--- src/rtl/io_hub_pkg.sv ---
// io_hub_pkg: shared constants for the I/O hub.
// Holds the device select codes, per-device register offsets and the
// default debounce length. Imported by io_hub and io_hub_debounce.
package io_hub_pkg;
    localparam logic [2:0] DEV_LED = 3'd0;
    localparam logic [2:0] DEV_SW  = 3'd1;
    localparam logic [2:0] DEV_BTN = 3'd2;

    localparam logic [1:0] LED_VAL = 2'd0;
    localparam logic [1:0] LED_SET = 2'd1;
    localparam logic [1:0] LED_CLR = 2'd2;
    localparam logic [1:0] LED_TGL = 2'd3;

    localparam logic [1:0] SW_VAL = 2'd0;
    localparam logic [1:0] SW_CHG = 2'd1;

    localparam logic [1:0] BTN_LVL  = 2'd0;
    localparam logic [1:0] BTN_PEND = 2'd1;
    localparam logic [1:0] BTN_CNT  = 2'd2;
    localparam logic [1:0] BTN_MASK = 2'd3;

    localparam int DEFAULT_DEB_CYCLES = 16;
endpackage

--- src/rtl/io_hub_if.sv ---
// io_hub_if: CPU-side I/O bus of the hub.
// Signals: dev_sel (device), reg_sel (register), we (write strobe),
// data_in (write data), data_out (combinational read data).
// master = CPU side, slave = hub side.
interface io_hub_if #(
    parameter int DATA_W = 16
);
    logic [2:0]        dev_sel;
    logic [1:0]        reg_sel;
    logic              we;
    logic [DATA_W-1:0] data_in;
    logic [DATA_W-1:0] data_out;

    modport master (output dev_sel, reg_sel, we, data_in, input data_out);
    modport slave  (input dev_sel, reg_sel, we, data_in, output data_out);
endinterface

--- src/rtl/io_hub_debounce.sv ---
// io_hub_debounce: one-bit 2-flop synchroniser plus debounce filter.
// Ports: clk, reset (sync, active-high), din (raw async pin),
// level (stable value), rise/fall (one-cycle pulses in the first cycle
// the stable value shows its new level).
// Macro IO_HUB_DEBOUNCE_EN: when defined, the stable value only follows
// the synchronised input after DEB_CYCLES consecutive differing cycles;
// when undefined, the stable value is the synchroniser output.
module io_hub_debounce
    import io_hub_pkg::*;
#(
    parameter int DEB_CYCLES = DEFAULT_DEB_CYCLES
) (
    input  logic clk,
    input  logic reset,
    input  logic din,
    output logic level,
    output logic rise,
    output logic fall
);
    logic s1, s2, stable, stable_q;

`ifdef IO_HUB_DEBOUNCE_EN
    localparam int CW = DEB_CYCLES > 1 ? $clog2(DEB_CYCLES) : 1;
    logic [CW-1:0] cnt;

    // Counter runs only while the synchronised input disagrees with the
    // stable value; any agreement restarts the count, so short glitches die.
    always_ff @(posedge clk) begin
        if (reset) begin
            {s1, s2, stable, stable_q} <= '0;
            cnt <= '0;
        end else begin
            s1       <= din;
            s2       <= s1;
            stable_q <= stable;
            if (s2 == stable) begin
                cnt <= '0;
            end else if (cnt == CW'(DEB_CYCLES - 1)) begin
                stable <= s2;
                cnt    <= '0;
            end else begin
                cnt <= cnt + 1'b1;
            end
        end
    end
`else
    localparam int unused_deb = DEB_CYCLES;

    always_ff @(posedge clk) begin
        if (reset) begin
            {s1, s2, stable_q} <= '0;
        end else begin
            s1       <= din;
            s2       <= s1;
            stable_q <= stable;
        end
    end

    assign stable = s2;
`endif

    assign level = stable;
    assign rise  = stable & ~stable_q;
    assign fall  = ~stable & stable_q;
endmodule

--- src/rtl/io_hub.sv ---
// io_hub: memory-mapped LED/switch/button hub on the CPU I/O bus.
// Ports: clk, reset (sync, active-high), bus (io_hub_if slave: dev_sel,
// reg_sel, we, data_in, data_out), Led (LED drive), sw/btn (raw async
// pins), irq (registered, OR of pending & mask).
// Macro IO_HUB_DEBOUNCE_EN selects debounced inputs (see io_hub_debounce).
module io_hub
    import io_hub_pkg::*;
#(
    parameter int DATA_W     = 16,
    parameter int NUM_LED    = 8,
    parameter int NUM_SW     = 8,
    parameter int NUM_BTN    = 4,
    parameter int DEB_CYCLES = DEFAULT_DEB_CYCLES
) (
    input  logic               clk,
    input  logic               reset,
    io_hub_if.slave            bus,
    output logic [NUM_LED-1:0] Led,
    input  logic [NUM_SW-1:0]  sw,
    input  logic [NUM_BTN-1:0] btn,
    output logic               irq
);
    logic [NUM_SW-1:0]  sw_lvl, sw_rise, sw_fall, sw_chg;
    logic [NUM_BTN-1:0] btn_lvl, btn_rise, btn_fall, btn_pend, btn_mask;
    logic [NUM_LED-1:0] led_q, led_d, led_din;
    logic [DATA_W-1:0]  press_cnt;
    logic               wr_led, wr_sw, wr_btn;
    logic               unused_bits;

    genvar i;
    for (i = 0; i < NUM_SW; i++) begin : g_sw
        io_hub_debounce #(.DEB_CYCLES(DEB_CYCLES)) u_deb (
            .clk(clk), .reset(reset), .din(sw[i]),
            .level(sw_lvl[i]), .rise(sw_rise[i]), .fall(sw_fall[i])
        );
    end
    for (i = 0; i < NUM_BTN; i++) begin : g_btn
        io_hub_debounce #(.DEB_CYCLES(DEB_CYCLES)) u_deb (
            .clk(clk), .reset(reset), .din(btn[i]),
            .level(btn_lvl[i]), .rise(btn_rise[i]), .fall(btn_fall[i])
        );
    end

    assign unused_bits = ^{btn_fall, bus.data_in};

    assign wr_led  = bus.we && bus.dev_sel == DEV_LED;
    assign wr_sw   = bus.we && bus.dev_sel == DEV_SW;
    assign wr_btn  = bus.we && bus.dev_sel == DEV_BTN;
    assign led_din = bus.data_in[NUM_LED-1:0];

    always_comb begin
        led_d = !wr_led                ? led_q :
                bus.reg_sel == LED_VAL ? led_din :
                bus.reg_sel == LED_SET ? led_q | led_din :
                bus.reg_sel == LED_CLR ? led_q & ~led_din :
                                         led_q ^ led_din;
    end

    // New edges are ORed in after the W1C mask so an edge always wins,
    // and the counter clear is applied before the increment so a
    // coinciding press still counts.
    always_ff @(posedge clk) begin
        if (reset) begin
            led_q     <= '0;
            sw_chg    <= '0;
            btn_pend  <= '0;
            btn_mask  <= '0;
            press_cnt <= '0;
            irq       <= 1'b0;
        end else begin
            led_q     <= led_d;
            sw_chg    <= (sw_chg & ~(wr_sw && bus.reg_sel == SW_CHG ? bus.data_in[NUM_SW-1:0] : '0))
                         | sw_rise | sw_fall;
            btn_pend  <= (btn_pend & ~(wr_btn && bus.reg_sel == BTN_PEND ? bus.data_in[NUM_BTN-1:0] : '0))
                         | btn_rise;
            btn_mask  <= wr_btn && bus.reg_sel == BTN_MASK ? bus.data_in[NUM_BTN-1:0] : btn_mask;
            press_cnt <= (wr_btn && bus.reg_sel == BTN_CNT ? '0 : press_cnt) + DATA_W'(|btn_rise);
            irq       <= |(btn_pend & btn_mask);
        end
    end

    assign Led = led_q;

    assign bus.data_out =
        bus.dev_sel == DEV_LED ? DATA_W'(led_q) :
        bus.dev_sel == DEV_SW  ? (bus.reg_sel == SW_VAL ? DATA_W'(sw_lvl) :
                                  bus.reg_sel == SW_CHG ? DATA_W'(sw_chg) : '0) :
        bus.dev_sel == DEV_BTN ? (bus.reg_sel == BTN_LVL  ? DATA_W'(btn_lvl) :
                                  bus.reg_sel == BTN_PEND ? DATA_W'(btn_pend) :
                                  bus.reg_sel == BTN_CNT  ? press_cnt :
                                                            DATA_W'(btn_mask)) :
        '0;
endmodule

--- src/flat_wrapper.sv ---
// flat-port wrapper written by rule: the top's interface ports become plain ports
module io_hub_flat import io_hub_pkg::*;
#(
    parameter int DATA_W     = 16,
    parameter int NUM_LED    = 8,
    parameter int NUM_SW     = 8,
    parameter int NUM_BTN    = 4,
    parameter int DEB_CYCLES = DEFAULT_DEB_CYCLES
)
  (clk, reset, Led, sw, btn, irq, bus_dev_sel, bus_reg_sel, bus_we, bus_data_in, bus_data_out);
  io_hub_if #(.DATA_W(DATA_W)) bus_i ();
  input  logic clk;
  input  logic reset;
  output logic [NUM_LED-1:0] Led;
  input  logic [NUM_SW-1:0] sw;
  input  logic [NUM_BTN-1:0] btn;
  output logic irq;
  input wire logic [$bits(bus_i.dev_sel)-1:0] bus_dev_sel;
  input wire logic [$bits(bus_i.reg_sel)-1:0] bus_reg_sel;
  input wire logic [$bits(bus_i.we)-1:0] bus_we;
  input wire logic [$bits(bus_i.data_in)-1:0] bus_data_in;
  output wire logic [$bits(bus_i.data_out)-1:0] bus_data_out;
  assign bus_i.dev_sel = bus_dev_sel;
  assign bus_i.reg_sel = bus_reg_sel;
  assign bus_i.we = bus_we;
  assign bus_i.data_in = bus_data_in;
  assign bus_data_out = bus_i.data_out;
  io_hub #(.DATA_W(DATA_W), .NUM_LED(NUM_LED), .NUM_SW(NUM_SW), .NUM_BTN(NUM_BTN), .DEB_CYCLES(DEB_CYCLES)) u_core (.clk(clk), .reset(reset), .bus(bus_i), .Led(Led), .sw(sw), .btn(btn), .irq(irq));
endmodule
--- config.mk ---
export PLATFORM = asap7
export DESIGN_NAME = io_hub_flat
export DESIGN_NICKNAME = d
export VERILOG_FILES = /design/src/rtl/io_hub_pkg.sv /design/src/rtl/io_hub_if.sv /design/src/rtl/io_hub_debounce.sv /design/src/rtl/io_hub.sv /design/src/flat_wrapper.sv
export SDC_FILE = /design/constraint.sdc
export NUM_CORES = 1
export LEC_CHECK = 0
export BUFFER_PORTS_ARGS = -buffer_cell BUFx4_ASAP7_75t_R
export CORE_MARGIN = 1
export CORE_UTILIZATION = 52
export CORNER = BC
export CTS_CLUSTER_SIZE = 40
export DETAILED_ROUTE_END_ITERATION = 16
export MAX_ROUTING_LAYER = M5
export PLACE_DENSITY = 0.8
export SYNTH_ARGS = -nofsm -noshare
export SYNTH_HDL_FRONTEND = slang
export SYNTH_SLANG_ARGS = --single-unit
--- constraint.sdc ---
# times in ps, capacitances in fF
create_clock -name clk -period 220 [get_ports clk]
set_input_delay 55 -clock clk [delete_from_list [all_inputs] [get_ports clk]]
set_output_delay 55 -clock clk [all_outputs]
set_load 1 [all_outputs]
==> results of run 1 <==
==> registers in the layout, indices dropped and copies added (netlist names) <==
name and count:
u_core.Led 8, u_core.btn_mask 4, u_core.btn_pend 4, u_core.g_btn.u_deb.level 4
u_core.g_btn.u_deb.s1 4, u_core.g_btn.u_deb.stable_q 4, u_core.g_sw.u_deb.level 8, u_core.g_sw.u_deb.s1 8
u_core.g_sw.u_deb.stable_q 8, u_core.irq 1, u_core.press_cnt 16, u_core.sw_chg 8
==> metal layers <==
metal	part of all wire	wire length, um	up-vias	global-route usage
M1	-	-	1441	-
M2	0.38	372	1937	0.190
M3	0.50	485	176	0.178
M4	0.080	77	44	0.0256
M5	0.034	33	0	0.0310
M6	0	0	0	-
M7	0	0	-	-
==> report_power, final <==
group,leakage (uW),internal (uW),switching [uW]
Clock,0.00211,255,218
Combinational,0.0286,84.6,71.2
Sequential,0.0126,547,14.4
Total,0.0433,886,303
==> through the flow <==
step,area (sq um),setup WS (ps),hold WS (ps),utilization
3_3_place_gp,60.3,-23.8,32.9,0.628
2_1_floorplan,51.7,2.15,32.8,-
4_1_cts,64.5,-13.5,18.6,0.672
5_1_grt,65.4,-18.9,16.6,0.681
3_5_place_dp,60.3,-24.0,33.1,0.628
6_report,65.4,-13.1,19.4,0.681
==> repair_timing <==
action	4_1_cts	5_1_grt
resized for setup	24	21
pin swaps	16	9
setup buffers	15	3
endpoints found under the setup margin	16	19
==> cells by family after synthesis <==
family / count (synthesis) / synth area share
flops: 77 / 0.435
xor+xnor: 12 / 0.0373
simple gates: 126 / 0.225
buf+inv: 46 / 0.0545
compound gates: 107 / 0.248
==> worst paths after layout <==
path	from	depth (start not counted)	end	slack [ps]
worst max-delay path	u_core.btn_mask[0]$_SDFFE_PP0P_	5	bus_data_out[0]	-13
worst max register to register	u_core.g_btn[3].u_deb.level$_SDFF_PP0_	9	u_core.press_cnt[13]$_SDFF_PP0_	8
worst min register to register	u_core.g_sw[3].u_deb.s1$_SDFF_PP0_	1	u_core.g_sw[3].u_deb.level$_SDFF_PP0_	31
worst min-delay path	sw[5]	2	u_core.g_sw[5].u_deb.s1$_SDFF_PP0_	19
==> area by class of cell <==
type / count / area [sq um] / share of cell area
sequential: 77 / 22.5 / 0.344
tap: 72 / 2.10 / 0.0321
clock inverter: 4 / 0.846 / 0.0129
clock buffer: 12 / 1.97 / 0.0301
inverter: 24 / 1.12 / 0.0172
multi-input combinational: 245 / 27.0 / 0.413
timing repair buffer: 95 / 9.91 / 0.152
==> cells in the final DEF, fill, tap and decap left out, types with 6 or more instances in the layout <==
cell,instances
DFFHQNx1,75
NOR2x1,36
BUFx3,35
AND2x2,33
BUFx4,32
INVx1,22
AOI21x1,21
AO21x1,20
BUFx4f,17
OAI21x1,16
OA211x2,13
OR2x2,11
BUFx6f,11
XNOR2x2,10
NAND2x1,10
NOR2x2,9
BUFx2,9
OA222x2,8
AOI22x1,8
OR4x1,7
OA21x2,7
AND3x1,6
==> results.toml, run 1 <==
[cells_and_area]
antenna_cells = 0
instances_no_fill = 529
drive_gt1_frac = 0.468
areaGrowthSynthToFinish_pct = 26.8
nets = 488
n_fill_cell = 470

[pwr]
ir_drop_mv = 6.36
p_leak_uw = 0.0433
power_density_nw_per_um2 = 18200
finalPower_uw = 1190

[critical_path]
endpoint_kind = "output pin"
crit_required_ps = 165
critPathLaunchType = "register"
crit_slowest_cell = "DFFHQNx1"
cpPeakStageDelay_ps = 45
path_class = "register to output pin"
crit_fanout = 2
cp_num_buf_inv = 1
path_cells = "AND2x2, AOI21x1, OA211x2, AO221x1, BUFx4f"
critPathTopFamily = "compound AO/OA/AOI/OAI gates"
arrival_ps = 178

[yosys]
synth_ff_type = "DFFHQNx1"
yosysMostFrequentCell = "DFFHQNx1"
ys_warn_count = 1
syn_area_per_cell_sq_um = 0.140
syn-cell-area_sq_um = 51.6
seq_area_frac_synth = 0.435
synth.top_cells.by_count = "DFFHQNx1, NOR2x1, AND2x2"
ys_ff_latch = 77
synthArstFlopShare = 0
synth_area_leader_cell = "DFFHQNx1"
syn-num-nets = 404
synth.area.top_cells = "DFFHQNx1, NOR2x1, AND2x2"
ys_types = 33
netlist_instances = 368
yosys.area.top_type_share = 0.435

[floorplan]
coreArea_sq_um = 96.1
ios = 61
dieArea_sq_um = 143
start_util = 0.537
die_h_um = 12.0
die_width_um = 12.0
rows = 36

[outcome]
outcome = "complete, but fails checks"
violations = "setup timing"

[timing]
drv_slew = 0
finalSetupTns_ps = -73.3
setup_slack_ps = -13.1
fin_crit_ps = 233
max_freq_mhz = 4290
maxSlewHeadroom = 0.761
final-setup-viol-count = 8
rsz0062_at_grt = "true"
fin_crit_sh = 1.06
hold_violations = 0
tightest_slew_ps = 76.3
skew_ps = 4.04

[global_routing]
grt_max_degree = 26
grt_pass1_vias = 3373
grt_use_total = 0.113
grt_pass1_wl_um = 1570
grt_overflow = 0

[placed_design]
port-buffer-count = 52
dpl.hpwl_um = 706
placed_cells = 500
place_congestion = 0.614

[drt]
wl_per_cell_um = 1.83
vias = 3598
via_per_inst = 6.80
drt_iter0_markers = 78
antenna_left = 0
wirelength_um = 967
dr.pass1.iters = 3
route.detailed.drc = 0

[clock_network]
clkTransAtPathRegs_ps = 33
cts-root-buf = "BUFx2"
cts_sinks = 77
htreeDepth = 3
clock_latency_ps = 49
cts_tree = "built"
ctsLongestPathBuffers = 2
numCtsBuffers = 9
ctsHoldBuffers = 0

[flow_run]
max-cap-violations = 0

[min_path]
min_path_type = "primary input to register"
Power figures use the tool's default switching activity.
==> inputs of run 2 (changes only) <==
--- a/config.mk
+++ b/config.mk
@@ -12,7 +12,7 @@
 export CTS_CLUSTER_SIZE = 40
 export DETAILED_ROUTE_END_ITERATION = 16
 export MAX_ROUTING_LAYER = M5
-export PLACE_DENSITY = 0.8
+export PLACE_DENSITY_LB_ADDON = 0.25
 export SYNTH_ARGS = -nofsm -noshare
 export SYNTH_HDL_FRONTEND = slang
 export SYNTH_SLANG_ARGS = --single-unit
==> run 2 against run 1 <==
The run still ends with setup timing unresolved. Highest routed layer unchanged. Via count decreased by 2.6%. Design area decreased by 2.8%. Critical path depth unchanged. Sequential power about the same. Non-clock buffer count decreased by 4. Critical path type unchanged.
==> results.toml, run 2 (same netlist as run 1, synthesis figures left out) <==
[outcome]
outcome = "complete, but fails checks"
violations = "setup timing"

[global_routing]
use_m2 = 0.195
grt_overflow = 0
grt_pass1_vias = 3378
m4_usage = 0.0221
grt_use_total = 0.110
use_m3 = 0.165
grt_pass1_wl_um = 1530
top_usage_layer = "M2"
grt_max_degree = 43

[timing]
max_freq_mhz = 4280
final-setup-viol-count = 8
fin_crit_sh = 1.06
drv_slew = 0
skew_ps = 4.03
tightest_slew_ps = 81.5
hold_violations = 0
maxSlewHeadroom = 0.745
fin_crit_ps = 233
rsz0062_at_grt = "true"
setup_slack_ps = -13.5

[pwr]
ir_drop_mv = 5.16
clkPwrFrac = 0.342
finalPower_uw = 1080
power_density_nw_per_um2 = 17100
power_switching_uw = 290
seqPwrFrac = 0.517
combPwrFrac = 0.141
p_leak_uw = 0.0416
internal-power_uw = 794
sw_frac_of_total = 0.268

[critical_path]
crit_required_ps = 165
r2r_cells = 8
crit_fanout = 2
path_cells = "AND2x2, AOI21x1, OA211x2, AO221x1, BUFx4f"
cpPeakStageDelay_ps = 45
arrival_ps = 178
r2r_start = "u_core.g_btn[1].u_deb.level$_SDFF_PP0_"
cp.depth = 5
reg2reg_to = "u_core.press_cnt[9]$_SDFF_PP0_"
path_class = "register to output pin"
crit_slowest_cell = "DFFHQNx1"
reg2reg_slack_ps = 13
critPathLaunchType = "register"
endpoint_kind = "output pin"
critPathTopFamily = "compound AO/OA/AOI/OAI gates"
cp_num_buf_inv = 1

[placed_design]
place_congestion = 0.581
port-buffer-count = 52
postPlaceCellArea_sq_um = 60.2
dpl.hpwl_um = 706

[cells_and_area]
drive_gt1_frac = 0.448
n_fill_cell = 510
layout_common_cells = "DFFHQNx1, NOR2x1, BUFx4"
final_area_sq_um = 63.6
top_register = "u_core.press_cnt"
layout_commonest_cell = "DFFHQNx1"
nets = 484
largest_reg_flops = 16
antenna_cells = 0
areaGrowthSynthToFinish_pct = 23.3

[clock_network]
clock_latency_ps = 48
ctsLongestPathBuffers = 2
cts_sinks = 77
htreeDepth = 3
numCtsBuffers = 9
clkTransAtPathRegs_ps = 31
cts_tree = "built"
cts-root-buf = "BUFx2"

[floorplan]
start_util = 0.537
rows = 36
dieArea_sq_um = 143
die_h_um = 12.0
die_width_um = 12.0
ios = 61
coreArea_sq_um = 96.1

[min_path]
min_path_cells = 2
min_path_type = "primary input to register"
holdPathEnd = "u_core.g_sw[5].u_deb.s1$_SDFF_PP0_"
min_from = "sw[5]"

[drt]
wl_per_cell_um = 1.78
via_per_inst = 6.67
wirelength_um = 933
antenna_left = 0
dr.pass1.iters = 4
drt_iter0_markers = 82
route.detailed.drc = 0
vias = 3503

[flow_run]
max-cap-violations = 0
## run 2: cell count changes in the layout (fill, tap and decap cells not counted), moves of 2 or more
| cell | change |
|---|---|
| BUFx6f | -2 |
| BUFx24 | -2 |
| NOR2x1 | +6 |
| NOR2x2 | -6 |
| BUFx4f | -2 |
| CKINVDCx5p33 | -2 |
| INVx3 | +2 |
| BUFx4 | +6 |
| BUFx3 | -6 |
## run 2: worst max-delay path by stage
stage | from | end | slack, ps
3_5_place_dp | bus_reg_sel[0] | bus_data_out[1] | -20
3_3_place_gp | bus_reg_sel[0] | bus_data_out[2] | -19
6_report | u_core.btn_mask[3]$_SDFFE_PP0P_ | bus_data_out[3] | -13
5_1_grt | u_core.btn_mask[3]$_SDFFE_PP0P_ | bus_data_out[3] | -19
2_1_floorplan | bus_reg_sel[0] | bus_data_out[7] | 2
4_1_cts | u_core.btn_mask[3]$_SDFFE_PP0P_ | bus_data_out[3] | -14
## run 2: final cells by class
cell class / instances / area (sq um) / share of cell area
Clock buffer: 11 / 1.33 / 0.0209
Inverter: 24 / 1.11 / 0.0174
Tap cell: 72 / 2.10 / 0.0330
Multi-Input combinational cell: 245 / 26.6 / 0.419
Timing Repair Buffer: 91 / 9.48 / 0.149
Sequential cell: 77 / 22.5 / 0.354
Clock inverter: 5 / 0.467 / 0.00734
## run 2: repair_timing
action	in CTS	in global routing
hold endpoints to repair	0	0
hold buffers	0	0
setup buffers	12	3
gates cloned	0	0
pin swaps	17	7
setup endpoints to repair	16	17
gates resized for setup	19	8
## run 2: power by group through the flow
stage,registers [uW],clock network (uW),logic [uW]
2_1_floorplan,581,0,98.5
3_3_place_gp,582,0,143
3_5_place_dp,582,0,144
4_1_cts,561,372,152
5_1_grt,562,388,159
6_report,561,370,153
## run 2: metal layers
metal / routed length, um / vias up
M4: 65 / 34
M6: 0 / 0
M3: 441 / 147
M5: 30 / 0
M1: - / 1433
M2: 396 / 1889
M7: 0 / -
## run 2: per-stage QoR
stage	setup WS, ps	setup TNS (ps)	std cells	hold slack, ps	utilization
after floorplan	2.15	0	368	32.8	-
after global placement	-19.4	-320	498	32.9	0.626
after detailed placement	-19.8	-349	498	33.3	0.626
after CTS	-13.7	-75.0	522	19.1	0.657
after global routing	-18.6	-116	525	16.8	0.662
final	-13.5	-63.2	525	20.1	0.662
==> inputs of run 3 (changes only) <==
--- a/config.mk
+++ b/config.mk
@@ -6,11 +6,13 @@
 export NUM_CORES = 1
 export LEC_CHECK = 0
 export BUFFER_PORTS_ARGS = -buffer_cell BUFx4_ASAP7_75t_R
+export CORE_ASPECT_RATIO = 0.7
 export CORE_MARGIN = 1
 export CORE_UTILIZATION = 52
 export CORNER = BC
 export CTS_CLUSTER_SIZE = 40
 export DETAILED_ROUTE_END_ITERATION = 16
+export GPL_TIMING_DRIVEN = 0
 export MAX_ROUTING_LAYER = M5
 export PLACE_DENSITY_LB_ADDON = 0.25
 export SYNTH_ARGS = -nofsm -noshare
==> run 3 against run 2 <==
The run still ends with setup timing unresolved. First-iteration DRC count fell by 55%. Count of clock-buffer cells in the layout grew 1. Critical path depth is the same. Fmax increased by 1.8%. Clock skew shrank 0.73 ps. Sequential power about the same. Register-to-register slack improved by 3 ps. Clock power is 14% higher. Worst hold slack got worse by 0.14 ps. Largest cell class unchanged. Sequential cell count is the same. Combinational power about the same.
==> results.toml, run 3 (same netlist as run 1, synthesis figures left out) <==
[critical_path]
path_cells = "AND2x2, AOI21x1, OA211x2, AO221x1, BUFx4f"
endpoint_kind = "output pin"
crit_required_ps = 165
critPathLaunchType = "register"
critPathTopFamily = "compound AO/OA/AOI/OAI gates"
path_class = "register to output pin"
cpPeakStageDelay_ps = 41
crit_fanout = 2
cp_num_buf_inv = 1
crit_slowest_cell = "DFFHQNx1"
arrival_ps = 174

[cells_and_area]
largest_reg_flops = 16
drive_gt1_frac = 0.457
multi_input_area_sq_um = 27.0
top_register = "u_core.press_cnt"
areaGrowthSynthToFinish_pct = 23.7
regArea_sq_um = 22.5
layout_common_cells = "DFFHQNx1, BUFx4, NOR2x1"
n_fill_cell = 506
nets = 482
antenna_cells = 0
layout_commonest_cell = "DFFHQNx1"

[timing]
maxSlewHeadroom = 0.824
fin_crit_sh = 1.04
fin_crit_ps = 229
setup_slack_ps = -9.27
final-setup-viol-count = 8
rsz0062_at_grt = "true"
skew_ps = 3.30
tightest_slew_ps = 56.4
hold_violations = 0
finalSetupTns_ps = -50.6
holdWs_ps = 20.0
max_freq_mhz = 4360
drv_slew = 0

[placed_design]
dpl.hpwl_um = 765
place_congestion = 0.603
port-buffer-count = 49

[flow_run]
max-cap-violations = 0

[drt]
route.detailed.drc = 0
via_per_inst = 7.08
antenna_left = 0
vias = 3618
dr.pass1.iters = 4
drt_iter0_markers = 37
wirelength_um = 1040
wl_m4_um = 71
wl_per_cell_um = 2.03
wl_m3_um = 475
m2Wirelength_um = 454

[clock_network]
cts_sinks = 77
ctsHoldBuffers = 0
numCtsBuffers = 9
htreeDepth = 3
cts-root-buf = "BUFx4"
clock_latency_ps = 48
cts_tree = "built"
clkTransAtPathRegs_ps = 19
ctsLongestPathBuffers = 2

[global_routing]
grt_pass1_vias = 3447
grt_use_total = 0.118
grt_max_degree = 15
grt_pass1_wl_um = 1650
grt_overflow = 0

[floorplan]
start_util = 0.536
rows = 30
die_h_um = 10.3
ios = 61
dieArea_sq_um = 144
die_width_um = 13.9
coreArea_sq_um = 96.2

[min_path]
min_path_type = "primary input to register"

[outcome]
violations = "setup timing"
outcome = "complete, but fails checks"

[pwr]
p_leak_uw = 0.0420
power_density_nw_per_um2 = 17700
ir_drop_mv = 6.68
==> run 3: cell count changes in the layout (fill, tap and decap cells not counted), sizes merged <==
cell,delta
INV,-2
BUF,-1
CKINVDC,+1
==> run 3: cell type report <==
cell class	instances	share of cell area
Tap cell	60	0.0274
Buffer	21	0.0306
Timing Repair Buffer	68	0.113
Sequential cell	77	0.352
Clock buffer	12	0.0267
Multi-Input combinational cell	245	0.423
Clock inverter	4	0.00959
Inverter	24	0.0183
==> run 3: where the power goes <==
group	internal [uW]	switching (uW)
Combinational	79.7	70.4
Sequential	546	16.1
Clock	214	206
Total	840	293
==> run 3: final timing paths <==
| check | start | cells after the start | to | slack (ps) |
|---|---|---|---|---|
| max | u_core.btn_mask[3]$_SDFFE_PP0P_ | 5 | bus_data_out[3] | -9 |
| min | reset | 2 | u_core.press_cnt[10]$_SDFF_PP0_ | 20 |
| max reg2reg | u_core.g_btn[1].u_deb.level$_SDFF_PP0_ | 8 | u_core.press_cnt[10]$_SDFF_PP0_ | 16 |
| min reg2reg | u_core.g_sw[1].u_deb.s1$_SDFF_PP0_ | 1 | u_core.g_sw[1].u_deb.level$_SDFF_PP0_ | 31 |
==> run 3: metal layers <==
layer	global-route usage	part of all wire
M2	0.218	0.44
M3	0.168	0.46
M4	0.0315	0.068
M5	0.0269	0.035
M6	-	0
M7	-	0
==> run 3: worst reg2reg max path: cells and delay by family, from the launching register on <==
family                 cells  stage delay (ps)
buffers and inverters      3               46
AO/OA/AOI/OAI              3               52
flip-flops                 1               43
AND/OR/NAND/NOR            2               53
==> run 3: what timing repair did <==
item                                    4_1_cts  5_1_grt
pin swaps                                    13        4
endpoints found under the setup margin       16       16
resized for setup                            26       20
setup buffers                                14        5
==> run 3: metrics by stage <==
step,power [uW],setup WS (ps),area [sq um],std cells,utilization
after floorplan,679,2.15,51.7,368,-
after global placement,718,-28.5,58.5,477,0.608
after detailed placement,720,-28.8,58.5,477,0.608
after CTS,1130,-9.67,62.7,507,0.652
after global routing,1150,-14.5,63.8,511,0.663
final,1130,-9.27,63.8,511,0.663
